### src/rtl/vc_input_port.sv
// Virtual-channel input port: one circular flit FIFO per VC plus a per-VC
// route/VC-allocation FSM (IDLE -> REQ -> WAIT_VC -> ACTIVE) that gates pops.
module vc_input_port #(
  parameter  int NUM_VCS    = 2,
  parameter  int DEPTH      = 8,
  parameter  int FLIT_WIDTH = 40,
  localparam int VW         = (NUM_VCS > 1) ? $clog2(NUM_VCS) : 1,
  localparam int AW         = $clog2(DEPTH)
) (
  input  logic                          clk,
  input  logic                          rst,
  input  logic                          in_valid,
  input  logic [VW-1:0]                 in_vc,
  input  logic [FLIT_WIDTH-1:0]         in_flit,
  input  logic                          in_last,
  output logic [NUM_VCS-1:0]            available,
  output logic [NUM_VCS-1:0]            credit_out,
  output logic [NUM_VCS-1:0]            req_pipeline,
  input  logic [NUM_VCS-1:0]            pipeline_granted,
  input  logic [NUM_VCS-1:0]            pipeline_failed,
  input  logic [NUM_VCS-1:0]            vc_granted,
  input  logic [VW-1:0]                 final_vc,
  output logic [NUM_VCS-1:0]            active,
  output logic [NUM_VCS*VW-1:0]         buffer_vc,
  input  logic [NUM_VCS-1:0]            ren,
  output logic [NUM_VCS*FLIT_WIDTH-1:0] rdata,
  output logic [NUM_VCS-1:0]            rlast,
  output logic [NUM_VCS-1:0]            empty,
  input  logic [NUM_VCS-1:0]            flush,
  output logic [NUM_VCS-1:0]            overflow
);

  typedef enum logic [1:0] {
    ST_IDLE,
    ST_REQ,
    ST_WAIT_VC,
    ST_ACTIVE
  } vc_state_e;

  logic [FLIT_WIDTH:0] mem_q    [NUM_VCS][DEPTH];
  logic [AW:0]         wr_ptr_q [NUM_VCS];
  logic [AW:0]         wr_ptr_d [NUM_VCS];
  logic [AW:0]         rd_ptr_q [NUM_VCS];
  logic [AW:0]         rd_ptr_d [NUM_VCS];
  vc_state_e           state_q  [NUM_VCS];
  vc_state_e           state_d  [NUM_VCS];
  logic [VW-1:0]       bvc_q    [NUM_VCS];
  logic [VW-1:0]       bvc_d    [NUM_VCS];
  logic [NUM_VCS-1:0]  ovf_q, ovf_d;
  logic [NUM_VCS-1:0]  credit_q;

  logic [NUM_VCS-1:0]  full, wr_hit, wr_en, pop_eff;
  logic [FLIT_WIDTH:0] head [NUM_VCS];

  // Occupancy flags, write/pop qualification and per-VC outputs.
  // NOTE: every signal written in an always_comb gets a default first so no
  // path through the block leaves it unassigned (which would infer a latch).
  always_comb begin
    empty        = '0;
    available    = '0;
    full         = '0;
    wr_hit       = '0;
    wr_en        = '0;
    pop_eff      = '0;
    rdata        = '0;
    rlast        = '0;
    active       = '0;
    req_pipeline = '0;
    buffer_vc    = '0;
    for (int v = 0; v < NUM_VCS; v++) begin
      head[v]      = mem_q[v][rd_ptr_q[v][AW-1:0]];
      empty[v]     = (wr_ptr_q[v] == rd_ptr_q[v]);
      full[v]      = (wr_ptr_q[v][AW-1:0] == rd_ptr_q[v][AW-1:0]) &&
                     (wr_ptr_q[v][AW] != rd_ptr_q[v][AW]);
      available[v] = ~full[v];
      wr_hit[v]    = in_valid && (in_vc == VW'(v));
      pop_eff[v]   = ren[v] && !empty[v] && (state_q[v] == ST_ACTIVE) && !flush[v];
      // A pop in the same cycle frees the slot, so a full VC can still accept.
      wr_en[v]     = wr_hit[v] && !flush[v] && (!full[v] || pop_eff[v]);
      rdata[v*FLIT_WIDTH +: FLIT_WIDTH] = head[v][FLIT_WIDTH-1:0];
      rlast[v]        = head[v][FLIT_WIDTH];
      active[v]       = (state_q[v] == ST_ACTIVE);
      req_pipeline[v] = (state_q[v] == ST_REQ);
      buffer_vc[v*VW +: VW] = bvc_q[v];
    end
  end

  // Next-state: pointers, sticky overflow and the per-VC allocation FSM.
  always_comb begin
    ovf_d = ovf_q;
    for (int v = 0; v < NUM_VCS; v++) begin
      wr_ptr_d[v] = wr_ptr_q[v];
      rd_ptr_d[v] = rd_ptr_q[v];
      state_d[v]  = state_q[v];
      bvc_d[v]    = bvc_q[v];
      if (flush[v]) begin
        wr_ptr_d[v] = '0;
        rd_ptr_d[v] = '0;
        state_d[v]  = ST_IDLE;
      end else begin
        if (wr_en[v])   wr_ptr_d[v] = wr_ptr_q[v] + 1'b1;
        if (pop_eff[v]) rd_ptr_d[v] = rd_ptr_q[v] + 1'b1;
        if (wr_hit[v] && !wr_en[v]) ovf_d[v] = 1'b1;
        unique case (state_q[v])
          ST_IDLE:    if (!empty[v]) state_d[v] = ST_REQ;
          ST_REQ:     if (pipeline_granted[v]) state_d[v] = ST_WAIT_VC;
          ST_WAIT_VC: begin
            // A VC grant wins over a same-cycle pipeline failure.
            if (vc_granted[v]) begin
              state_d[v] = ST_ACTIVE;
              bvc_d[v]   = final_vc;
            end else if (pipeline_failed[v]) begin
              state_d[v] = ST_REQ;
            end
          end
          ST_ACTIVE:  if (pop_eff[v] && head[v][FLIT_WIDTH]) state_d[v] = ST_IDLE;
          default:    state_d[v] = ST_IDLE;
        endcase
      end
    end
  end

  always_ff @(posedge clk) begin
    if (rst) begin
      ovf_q    <= '0;
      credit_q <= '0;
      for (int v = 0; v < NUM_VCS; v++) begin
        wr_ptr_q[v] <= '0;
        rd_ptr_q[v] <= '0;
        state_q[v]  <= ST_IDLE;
        bvc_q[v]    <= '0;
      end
    end else begin
      ovf_q    <= ovf_d;
      credit_q <= pop_eff;
      for (int v = 0; v < NUM_VCS; v++) begin
        wr_ptr_q[v] <= wr_ptr_d[v];
        rd_ptr_q[v] <= rd_ptr_d[v];
        state_q[v]  <= state_d[v];
        bvc_q[v]    <= bvc_d[v];
      end
    end
  end

  // NOTE: flit storage is deliberately not reset; the pointers define which
  // entries are valid, so stale contents are never observable.
  always_ff @(posedge clk) begin
    for (int v = 0; v < NUM_VCS; v++) begin
      if (wr_en[v]) mem_q[v][wr_ptr_q[v][AW-1:0]] <= {in_last, in_flit};
    end
  end

  assign credit_out = credit_q;
  assign overflow   = ovf_q;

endmodule

### config.mk
export PLATFORM = ihp-sg13g2
export DESIGN_NAME = vc_input_port
export DESIGN_NICKNAME = d
export VERILOG_FILES = /design/src/rtl/vc_input_port.sv
export SDC_FILE = /design/constraint.sdc
export NUM_CORES = 1
export LEC_CHECK = 0
export BUFFER_PORTS_ARGS = -buffer_cell sg13g2_buf_4
export CAP_MARGIN = 0
export CORE_MARGIN = 24
export CORE_UTILIZATION = 46
export CTS_BUF_LIST = sg13g2_buf_4 sg13g2_buf_8
export DETAILED_ROUTE_END_ITERATION = 10
export PLACE_DENSITY = 0.73
export SYNTH_ARGS = -nofsm -noshare
export SYNTH_HDL_FRONTEND = slang
export SYNTH_SLANG_ARGS = --single-unit
### constraint.sdc
create_clock -name clk -period 1.6 [get_ports clk]
set_input_delay 0.08 -clock clk [delete_from_list [all_inputs] [get_ports clk]]
set_output_delay 0.08 -clock clk [all_outputs]
set_load 0.02 [all_outputs]
==> impl_metrics.tcl, run 1 <==
set metrics [dict create \
    ctsLongestPathBuffers 3 \
    finalCriticalPeriod_ps 1520 \
    die_w_microns 406 \
    diodes 0 \
    grt_antenna_before_repair 0 \
    p_total_mw 36.3 \
    netlist_top_cells_count "mux2_1, dfrbpq_1, mux4_1, buf_1, buf_8" \
    synth.area.mux_share_pct 33.9 \
    drt_iter0_markers 791 \
    multi_input_area_sq_um 21500 \
    grt_busiest_layer "Metal2" \
    ant_nets 0 \
    grt_pass1_wl_microns 161000 \
    grt.total_usage_pct 8.39 \
    synth_ff_type "dfrbpq_1" \
    ys_seq_area_share_pct 56.8 \
    io_pins 152 \
    gr-usage-metal4_pct 0.119 \
    worst_setup_path_end_kind "primary output" \
    drive_gt1_share_pct 15.7 \
    cts.clk_slew.worst_paths_ps 40 \
    dr_total_vias 18300 \
    synth_xor_area_share_pct 0.247 \
    fillCellCount 6118 \
    synth.most_common_cell "mux2_1" \
    area_growth_pct 20.0 \
    start_util_pct 46.8 \
    stdcell_area_sq_um 70600 \
    status "complete, but fails checks" \
    critPathArrivalTime_ps 1440 \
    hold_viol_final 0 \
    wl_per_cell_microns 34.4 \
    synth_comb_area_leader "multiplexers" \
    worst_slew_margin_rel_pct 87.0 \
    seq_area_sq_um 33400 \
    setup_violations 0 \
    slew_viol_final 0 \
    ys_warn_count 1 \
    nets 3151 \
    dpl_cell_area_sq_um 65600 \
    clock_skew_ps 22.4 \
    cts_tree "done" \
    tapCellCount 0 \
    synth_compound_area_share_pct 0.586 \
    htreeDepth 4 \
    worst_slew_pin_slew_ps 326 \
    rows 93 \
    clock-root-buffer "buf_8" \
    drv_fanout 1 \
    synthSimpleGateAreaFrac_pct 1.76 \
    grt_start_max_net_pins 17 \
    first_pass_iters 4 \
    holdCritPathClass "in -> reg" \
    synth_area_sq_um 58800 \
    avgSynthCellArea_sq_um 29.2 \
    numCtsBuffers 103 \
    drc 0 \
    fp.dieArea_sq_um 165000 \
    die_h_microns 406 \
    synth_top_area_share_pct 56.8 \
    overflow 0 \
    hpwl_microns 80800 \
    place_congestion 0.487 \
    via_per_inst 5.88 \
    critical_path.max_fanout 6 \
    grtUsagemetal2_pct 21.2 \
    finalCritPeriodShare_pct 95.2 \
    violations "fanout limit" \
    max-vdd-ir-drop_mv 7.01 \
    cellLeakagePower_nw 3980 \
    grt_pass1_vias 20400 \
    core_area_sq_um 126000 \
    clk_latency_ps 400 \
    ys_ff_latch 682 \
    synth_area_leader_cell "dfrbpq_1" \
    drv_cap 0 \
    synthTopCellsByArea "dfrbpq_1, mux2_1, mux4_1, buf_8, buf_16" \
    crit_type "reg -> out" \
    wirelength_microns 107000 \
    syn_inst 2016 \
    start_kind "flip-flop" \
    portBuffers 151 \
    max_freq_ghz 0.657 \
    power_density_nw_per_um2 514 \
    cts_sinks 682 \
    worst_ep_required_time_ps 1520 \
    synth.distinct_cells 33 \
    rsz0062_at_grt "true" \
    grtUsagemetal3_pct 13.0 \
]
path summary, 6_finish.rpt:
path / startpoint / to / slack (ps) / cells after the start
worst min-delay path: ren[1] / credit_out[1]$_SDFF_PP0_ / 60 / 4
worst max-delay path: rd_ptr_q[0][0]$_SDFFE_PP0P_ / rdata[30] / 80 / 6
worst max register to register: rd_ptr_q[0][5]$_SDFFE_PP0P_ / mem_q[0][446]$_DFFE_PP_ / 80 / 8
worst min register to register: overflow[0]$_SDFFE_PP0P_ / overflow[0]$_SDFFE_PP0P_ / 300 / 2
cells by family after synthesis:
kind of cell,after synthesis
multiplexers,918
flip-flops,682
buffers and inverters,259
AND/OR/NAND/NOR,110
AO/OA/AOI/OAI,36
XOR/XNOR,10
other,1
registers in the layout, summed over array words and instances (netlist names):
register and count:
overflow 2, state_q 4, rd_ptr_q 8, wr_ptr_q 8
bvc_q 2, credit_out 2, mem_q 656
cell usage in the layout (no fill, tap or decap), drive strengths merged:
cell,n
a21oi,13
o21ai,19
nor2,27
nand3b,7
nor2b,6
and4,5
a21o,2
or4,1
nand2b,6
a221oi,2
nand2,5
or3,3
inv,15
xor2,2
nor3,15
mux4,164
and3,2
xnor2,8
buf,600
dlygate4sd3,52
or2,2
nand4,2
nand3,5
mux2,754
dfrbpq,682
nor4,9
tiehi,682
and2,15
where the power goes:
group          internal (mW)  switching, mW
logic                   1.48           1.19
clock network           5.19           4.25
registers               23.9          0.250
total                   30.6           5.69
layout make-up:
class | count | share of cell area (%)
clock inverters | 2 | 0.0231
multi-input cells | 1074 | 30.5
clock buffers | 113 | 3.77
tie cells | 682 | 7.01
flip-flops and latches | 682 | 47.3
repair buffers | 539 | 11.3
inverters | 13 | 0.126
per-layer routing:
metal | wire, microns | part of all wire, % | vias up
Metal4 | 1350 | 1.3 | 0
Metal5 | 0 | 0 | -
Metal1 | - | - | 9570
Metal3 | 45100 | 42 | 197
Metal2 | 60200 | 56 | 8502
stage by stage:
stage / utilization (%) / hold WS (ps) / setup WS [ps] / std cells / TNS (ps)
finish: 56.2 / 62.7 / 77.2 / 3105 / 0
global route: 56.2 / 21.7 / -58.9 / 3105 / -1310
CTS: 55.7 / 8.26 / -43.1 / 3084 / -334
detailed placement: 52.2 / 237 / 37.3 / 2915 / 0
global placement: 52.2 / 235 / 60.9 / 2915 / 0
floorplan: - / 271 / 248 / 2697 / 0
critical path, cell delays in order (launching register included):
cell and delay (ps):
dfrbpq_2 230, buf_8 110, buf_8 90, buf_16 80
mux4_1 220, mux2_2 200, buf_8 110
timing repair:
| action | in CTS | in global routing |
|---|---|---|
| endpoints found under the setup margin | 82 | 174 |
| resized for setup | 164 | 66 |
| pin swaps | 0 | 6 |
| setup buffers | 3 | 20 |
| hold buffers | 51 | 1 |
| endpoints found under the hold margin | 187 | 7 |
No activity file was read; power rests on OpenSTA's default activity.
==> run 2, diff against run 1 <==
Settings changed: REMOVE_ABC_BUFFERS from default to 1.
==> impl_metrics.tcl, run 2 (synthesis results as in run 1) <==
set metrics [dict create \
    clock-root-buffer "buf_8" \
    clock_skew_ps 9.72 \
    p_total_mw 36.2 \
    slowest_delay_ps 410 \
    violations "fanout limit" \
    rr_startpoint "wr_ptr_q[0][0]$_SDFFE_PP0P_" \
    dp_slack_ps 29.7 \
    critPathArrivalTime_ps 1850 \
    rows 93 \
    grt_antenna_before_repair 0 \
    worst_setup_path_end_kind "flip-flop" \
    worst-path-stages 6 \
    hold_viol_final 0 \
    ctsLongestPathBuffers 3 \
    dr_total_vias 18100 \
    most-common-layout-cells "mux2_1, tiehi, dfrbpq_1" \
    slowest_stage "dlygate4sd3_1" \
    fillCellCount 6161 \
    crit_end "state_q[0][0]$_SDFFE_PP0P_" \
    instances_no_fill 3103 \
    setup_violations 0 \
    largest_reg_flops 656 \
    drt_iter0_markers 712 \
    fp.dieArea_sq_um 165000 \
    crit_buf_inv 2 \
    max-vdd-ir-drop_mv 12.8 \
    numCtsBuffers 103 \
    place_congestion 0.510 \
    drive_gt1_share_pct 15.1 \
    cts_tree "done" \
    cts_sinks 682 \
    place_inst 2930 \
    core_area_sq_um 126000 \
    tapCellCount 0 \
    grt_pass1_vias 20600 \
    rsz0062_at_grt "true" \
    max_freq_ghz 0.636 \
    die_h_microns 406 \
    cp_cell_sequence "xnor2_1 > and4_1 > buf_1 > a221oi_1 > dlygate4sd3_1 > a21o_1" \
    via_per_inst 5.85 \
    finalCritPeriodShare_pct 98.3 \
    ant_nets 0 \
    htreeDepth 4 \
    cp_top_family "buffers and inverters" \
    drv_fanout 1 \
    first_pass_iters 4 \
    drc 0 \
    status "complete, but fails checks" \
    grt_pass1_wl_microns 162000 \
    start_kind "flip-flop" \
    wl_per_cell_microns 34.7 \
    worst_hold_slack_ps 61.3 \
    timing.rr.end "state_q[0][0]$_SDFFE_PP0P_" \
    wirelength_microns 108000 \
    holdCritPathClass "in -> reg" \
    worst_slew_pin_slew_ps 375 \
    crit_start "wr_ptr_q[0][0]$_SDFFE_PP0P_" \
    final_common_cell "mux2_1" \
    slew_viol_final 0 \
    crit_type "reg -> reg" \
    start_util_pct 46.8 \
    worst_ep_required_time_ps 1880 \
    die_w_microns 406 \
    power_density_nw_per_um2 517 \
    cts.clk_slew.worst_paths_ps 30 \
    clk_latency_ps 390 \
    r2r.worst_path.cells 6 \
    overflow 0 \
    critical_path.max_fanout 6 \
    diodes 0 \
    final_util_pct 55.8 \
    worst_slew_margin_rel_pct 85.0 \
    drv_cap 0 \
    io_pins 152 \
    nets 3149 \
    portBuffers 151 \
    grt_start_max_net_pins 17 \
    hpwl_microns 81500 \
    finalCriticalPeriod_ps 1570 \
    layout_setup_ws_ps 27.8 \
    grt.total_usage_pct 8.45 \
    cellLeakagePower_nw 3990 \
    area_growth_pct 19.2 \
    r2r_slack_ps 30 \
]
==> run 2: cell count changes in the layout (fill, tap and decap cells not counted), moves of 4 or more <==
cell / before / now
dfrbpq_1: 674 / 678
dfrbpq_2: 8 / 4
mux2_1: 728 / 742
mux2_2: 26 / 12
buf_2: 33 / 49
buf_8: 204 / 177
buf_4: 190 / 207
==> run 2: area by class of cell <==
| type | instances | area, sq um | share of cell area [%] |
|---|---|---|---|
| Clock inverter | 2 | 18.1 | 0.0259 |
| Multi-Input combinational cell | 1074 | 21500 | 30.6 |
| Clock buffer | 113 | 2670 | 3.80 |
| Timing Repair Buffer | 537 | 7520 | 10.7 |
| Inverter | 13 | 88.9 | 0.127 |
| Sequential cell | 682 | 33400 | 47.6 |
| Tie cell | 682 | 4950 | 7.06 |
==> run 2: worst min-delay path by stage <==
stage,start,end,slack (ps),cells after the start
after global routing,in_flit[25],mem_q[0][312]$_DFFE_PP_,10,3
after floorplan,rst,overflow[0]$_SDFFE_PP0P_,130,1
after CTS,in_flit[21],mem_q[0][226]$_DFFE_PP_,2,3
after detailed placement,rst,bvc_q[0][0]$_SDFFE_PP0P_,230,2
final,in_flit[5],mem_q[0][87]$_DFFE_PP_,60,3
after global placement,rst,bvc_q[0][0]$_SDFFE_PP0P_,230,2
==> run 2: repair_timing <==
| action | CTS | global route |
|---|---|---|
| pin swaps | 0 | 6 |
| setup endpoints to repair | 82 | 305 |
| hold buffers | 46 | 4 |
| hold endpoints to repair | 153 | 17 |
| resized for setup | 136 | 79 |
| setup buffers | 0 | 8 |
==> run 2: per-layer routing <==
layer	GRT usage [%]	vias to the layer above	routed length, microns
Metal5	0	-	0
Metal4	0.0102	0	503
Metal3	14.5	111	50200
Metal2	19.7	8455	56900
Metal1	-	9574	-
==> run 2: stage by stage <==
| stage | TNS (ps) | instance area [sq um] |
|---|---|---|
| 2_1_floorplan | -2560130 | 59900 |
| 3_3_place_gp | 0 | 65300 |
| 3_5_place_dp | 0 | 65300 |
| 4_1_cts | -56.8 | 69400 |
| 5_1_grt | -318 | 70100 |
| 6_report | 0 | 70100 |
==> run 2: power breakdown <==
group          switching [mW]  internal [mW]
logic                    1.18           1.42
clock network            4.27           5.19
registers               0.244           23.9
total                    5.69           30.5
==> run 2: tightest hold or removal path, stage by stage <==
cell and delay (ps):
buf_4 60, buf_1 140, mux2_1 140
==> run 3, diff against run 2 <==
Settings changed: ABC_AREA from default to 1, CORE_MARGIN 24 to 18.
==> impl_metrics.tcl, run 3 <==
set metrics [dict create \
    status "complete, but fails checks" \
    violations "fanout limit, setup timing" \
    hold_viol_final 0 \
    detailroute.wirelength.metal4_microns 4440 \
    numCtsBuffers 103 \
    holdCritPathClass "in -> reg" \
    die_w_microns 397 \
    clock-root-buffer "buf_8" \
    die_h_microns 397 \
    final_common_cell "nand2_1" \
    fillCellCount 6655 \
    ys_warn_count 1 \
    worst_slew_pin_slew_ps 343 \
    drt_iter0_markers 1632 \
    grt_start_max_net_pins 17 \
    nets 4688 \
    worst_setup_path_end_kind "primary output" \
    layout_setup_ws_ps -53.0 \
    ant_nets 0 \
    avgSynthCellArea_sq_um 17.8 \
    dpl_cell_area_sq_um 66600 \
    diodes 0 \
    drv_cap 0 \
    p_total_mw 35.8 \
    synth_area_leader_cell "dfrbpq_1" \
    fp.dieArea_sq_um 158000 \
    grt_pass1_vias 26800 \
    cellLeakagePower_nw 3980 \
    synth.most_common_cell "nand2_1" \
    wl_per_cell_microns 27.3 \
    slowest_delay_ps 210 \
    area_growth_pct 24.2 \
    io_pins 152 \
    netlist_top_cells_count "nand2_1, dfrbpq_1, o21ai_1, nand3_1, a221oi_1" \
    slowest_stage "dfrbpq_2" \
    cts_sinks 682 \
    finalCriticalPeriod_ps 1650 \
    worstHoldStart "pipeline_granted[0]" \
    power_density_nw_per_um2 481 \
    synthTopCellsByArea "dfrbpq_1, o21ai_1, nand2_1, buf_8, a221oi_1" \
    syn_inst 3362 \
    tapCellCount 0 \
    grt_antenna_before_repair 0 \
    cts_tree "done" \
    drc 0 \
    grt_pass1_wl_microns 187000 \
    crit_top_cell "buf_8" \
    grt.total_usage_pct 9.96 \
    clock_skew_ps 13.3 \
    hpwl_microns 93200 \
    start_util_pct 46.3 \
    synth_top_area_share_pct 55.7 \
    ctsLongestPathBuffers 3 \
    cp_cell_sequence "buf_16 > nor2_2 > buf_8 > buf_2 > inv_4 > buf_8 > nor2b_1 > a221oi_1 > a22oi_1 > buf_4" \
    synth.distinct_cells 32 \
    r2r.worst_path.cells 14 \
    dr_total_vias 26800 \
    first_pass_iters 5 \
    max_freq_ghz 0.605 \
    seq_area_sq_um 33400 \
    htreeDepth 4 \
    via_per_inst 5.78 \
    ys_ff_latch 682 \
    drive_gt1_share_pct 16.0 \
    place_congestion 0.506 \
    metal3_wirelength_microns 57800 \
    cp_top_family "buffers and inverters" \
    crit_buf_inv 6 \
    crit_start "rd_ptr_q[0][4]$_SDFFE_PP0P_" \
    largest_reg_flops 656 \
    wirelength_microns 127000 \
    multi_input_area_sq_um 20600 \
    clk_latency_ps 390 \
    slew_viol_final 0 \
    synth_area_sq_um 60000 \
    hold-path-cell-count 6 \
    critPathArrivalTime_ps 1570 \
    final_util_pct 57.5 \
    max-vdd-ir-drop_mv 13.5 \
    worst_slew_margin_rel_pct 86.3 \
    drv_fanout 1 \
    crit_type "reg -> out" \
    critical_path.max_fanout 8 \
    core_area_sq_um 129000 \
    stdcell_area_sq_um 74500 \
    cts.clk_slew.worst_paths_ps 30 \
    ys_seq_area_share_pct 55.7 \
    drt-metal2-wl_microns 64100 \
    place_inst 4390 \
    setup_violations 17 \
    most-common-layout-cells "nand2_1, tiehi, dfrbpq_1" \
    start_kind "flip-flop" \
    worst-path-stages 10 \
    finalCritPeriodShare_pct 103 \
    rsz0062_at_grt "true" \
    portBuffers 151 \
    synth_ff_type "dfrbpq_1" \
    instances_no_fill 4642 \
    rows 95 \
    overflow 0 \
    worst_ep_required_time_ps 1520 \
    rr_startpoint "rd_ptr_q[0][4]$_SDFFE_PP0P_" \
]
-- run 3: changes by cell type in the layout (fill, tap and decap cells not counted), sizes merged, moves of 23 or more --
cell / before / now
mux2: 754 / 50
a21oi: 13 / 96
o21ai: 19 / 633
nand2: 5 / 819
nor2: 27 / 58
a221oi: 2 / 130
a22oi: 0 / 77
nand2b: 6 / 128
nand3: 5 / 156
buf: 600 / 851
inv: 15 / 133
a21o: 2 / 25
mux4: 164 / 0
-- run 3: metrics by stage --
step           setup slack, ps  hold slack, ps   TNS, ps
6_report                 -53.0             105      -266
2_1_floorplan            -2080             133  -1063060
3_5_place_dp              -128             252      -992
4_1_cts                   -110            13.0     -2350
3_3_place_gp             -10.7             245     -25.7
5_1_grt                   -216            57.0    -21660
-- run 3: layout make-up --
cell class	count	share of cell area, %
Timing Repair Buffer	791	16.2
Clock inverter	2	0.0244
Inverter	131	1.07
Tie cell	682	6.65
Multi-Input combinational cell	2241	27.6
Clock buffer	113	3.58
Sequential cell	682	44.9
-- run 3: repair_timing --
action                                 4_1_cts  5_1_grt
gates cloned                                 0        0
setup buffers                               22       67
resized for setup                          248      259
setup endpoints to repair                  152      612
hold buffers                                52        1
pin swaps                                   56      115
endpoints found under the hold margin      308        1
-- run 3: power by group --
group | switching, mW | total [mW] | internal (mW)
logic | 1.31 | 2.30 | 0.988
clock network | 4.31 | 9.50 | 5.19
registers | 0.207 | 24.0 | 23.8
-- run 3: kinds of logic (layout without fill, tap and decap cells) --
group / after synthesis / after routing / synth area share, %
other: 1 / 682 / 0.0121
buffers and inverters: 438 / 1037 / 10.3
multiplexers: 50 / 50 / 1.51
AO/OA/AOI/OAI: 961 / 961 / 16.1
flip-flops: 682 / 682 / 55.7
AND/OR/NAND/NOR: 1221 / 1221 / 16.2
XOR/XNOR: 9 / 9 / 0.218
-- run 3: worst register-to-register path, stage delays in order, from the launching register on --
cell,delay (ps)
dfrbpq_2,220
buf_1,100
buf_8,80
xor2_1,140
nor2_2,70
nand3_1,60
nand2_2,110
nor2_2,150
nand2_2,90
buf_8,100
buf_8,100
buf_4,90
buf_8,70
nand2_1,40
o21ai_1,60
-- run 3: worst paths after layout --
| path | to | slack, ps |
|---|---|---|
| setup / recovery | rdata[60] | -50 |
| hold / removal | state_q[0][1]$_SDFFE_PP0P_ | 110 |
| setup reg to reg | mem_q[0][579]$_DFFE_PP_ | -10 |
| hold reg to reg | mem_q[0][135]$_DFFE_PP_ | 290 |
-- run 3: routing by layer --
layer	share of wire [%]	up-vias	GRT usage [%]
Metal5	0.23	-	0.100
Metal4	3.5	14	0.143
Metal3	46	677	17.0
Metal2	51	12300	23.2
Metal1	-	13900	-
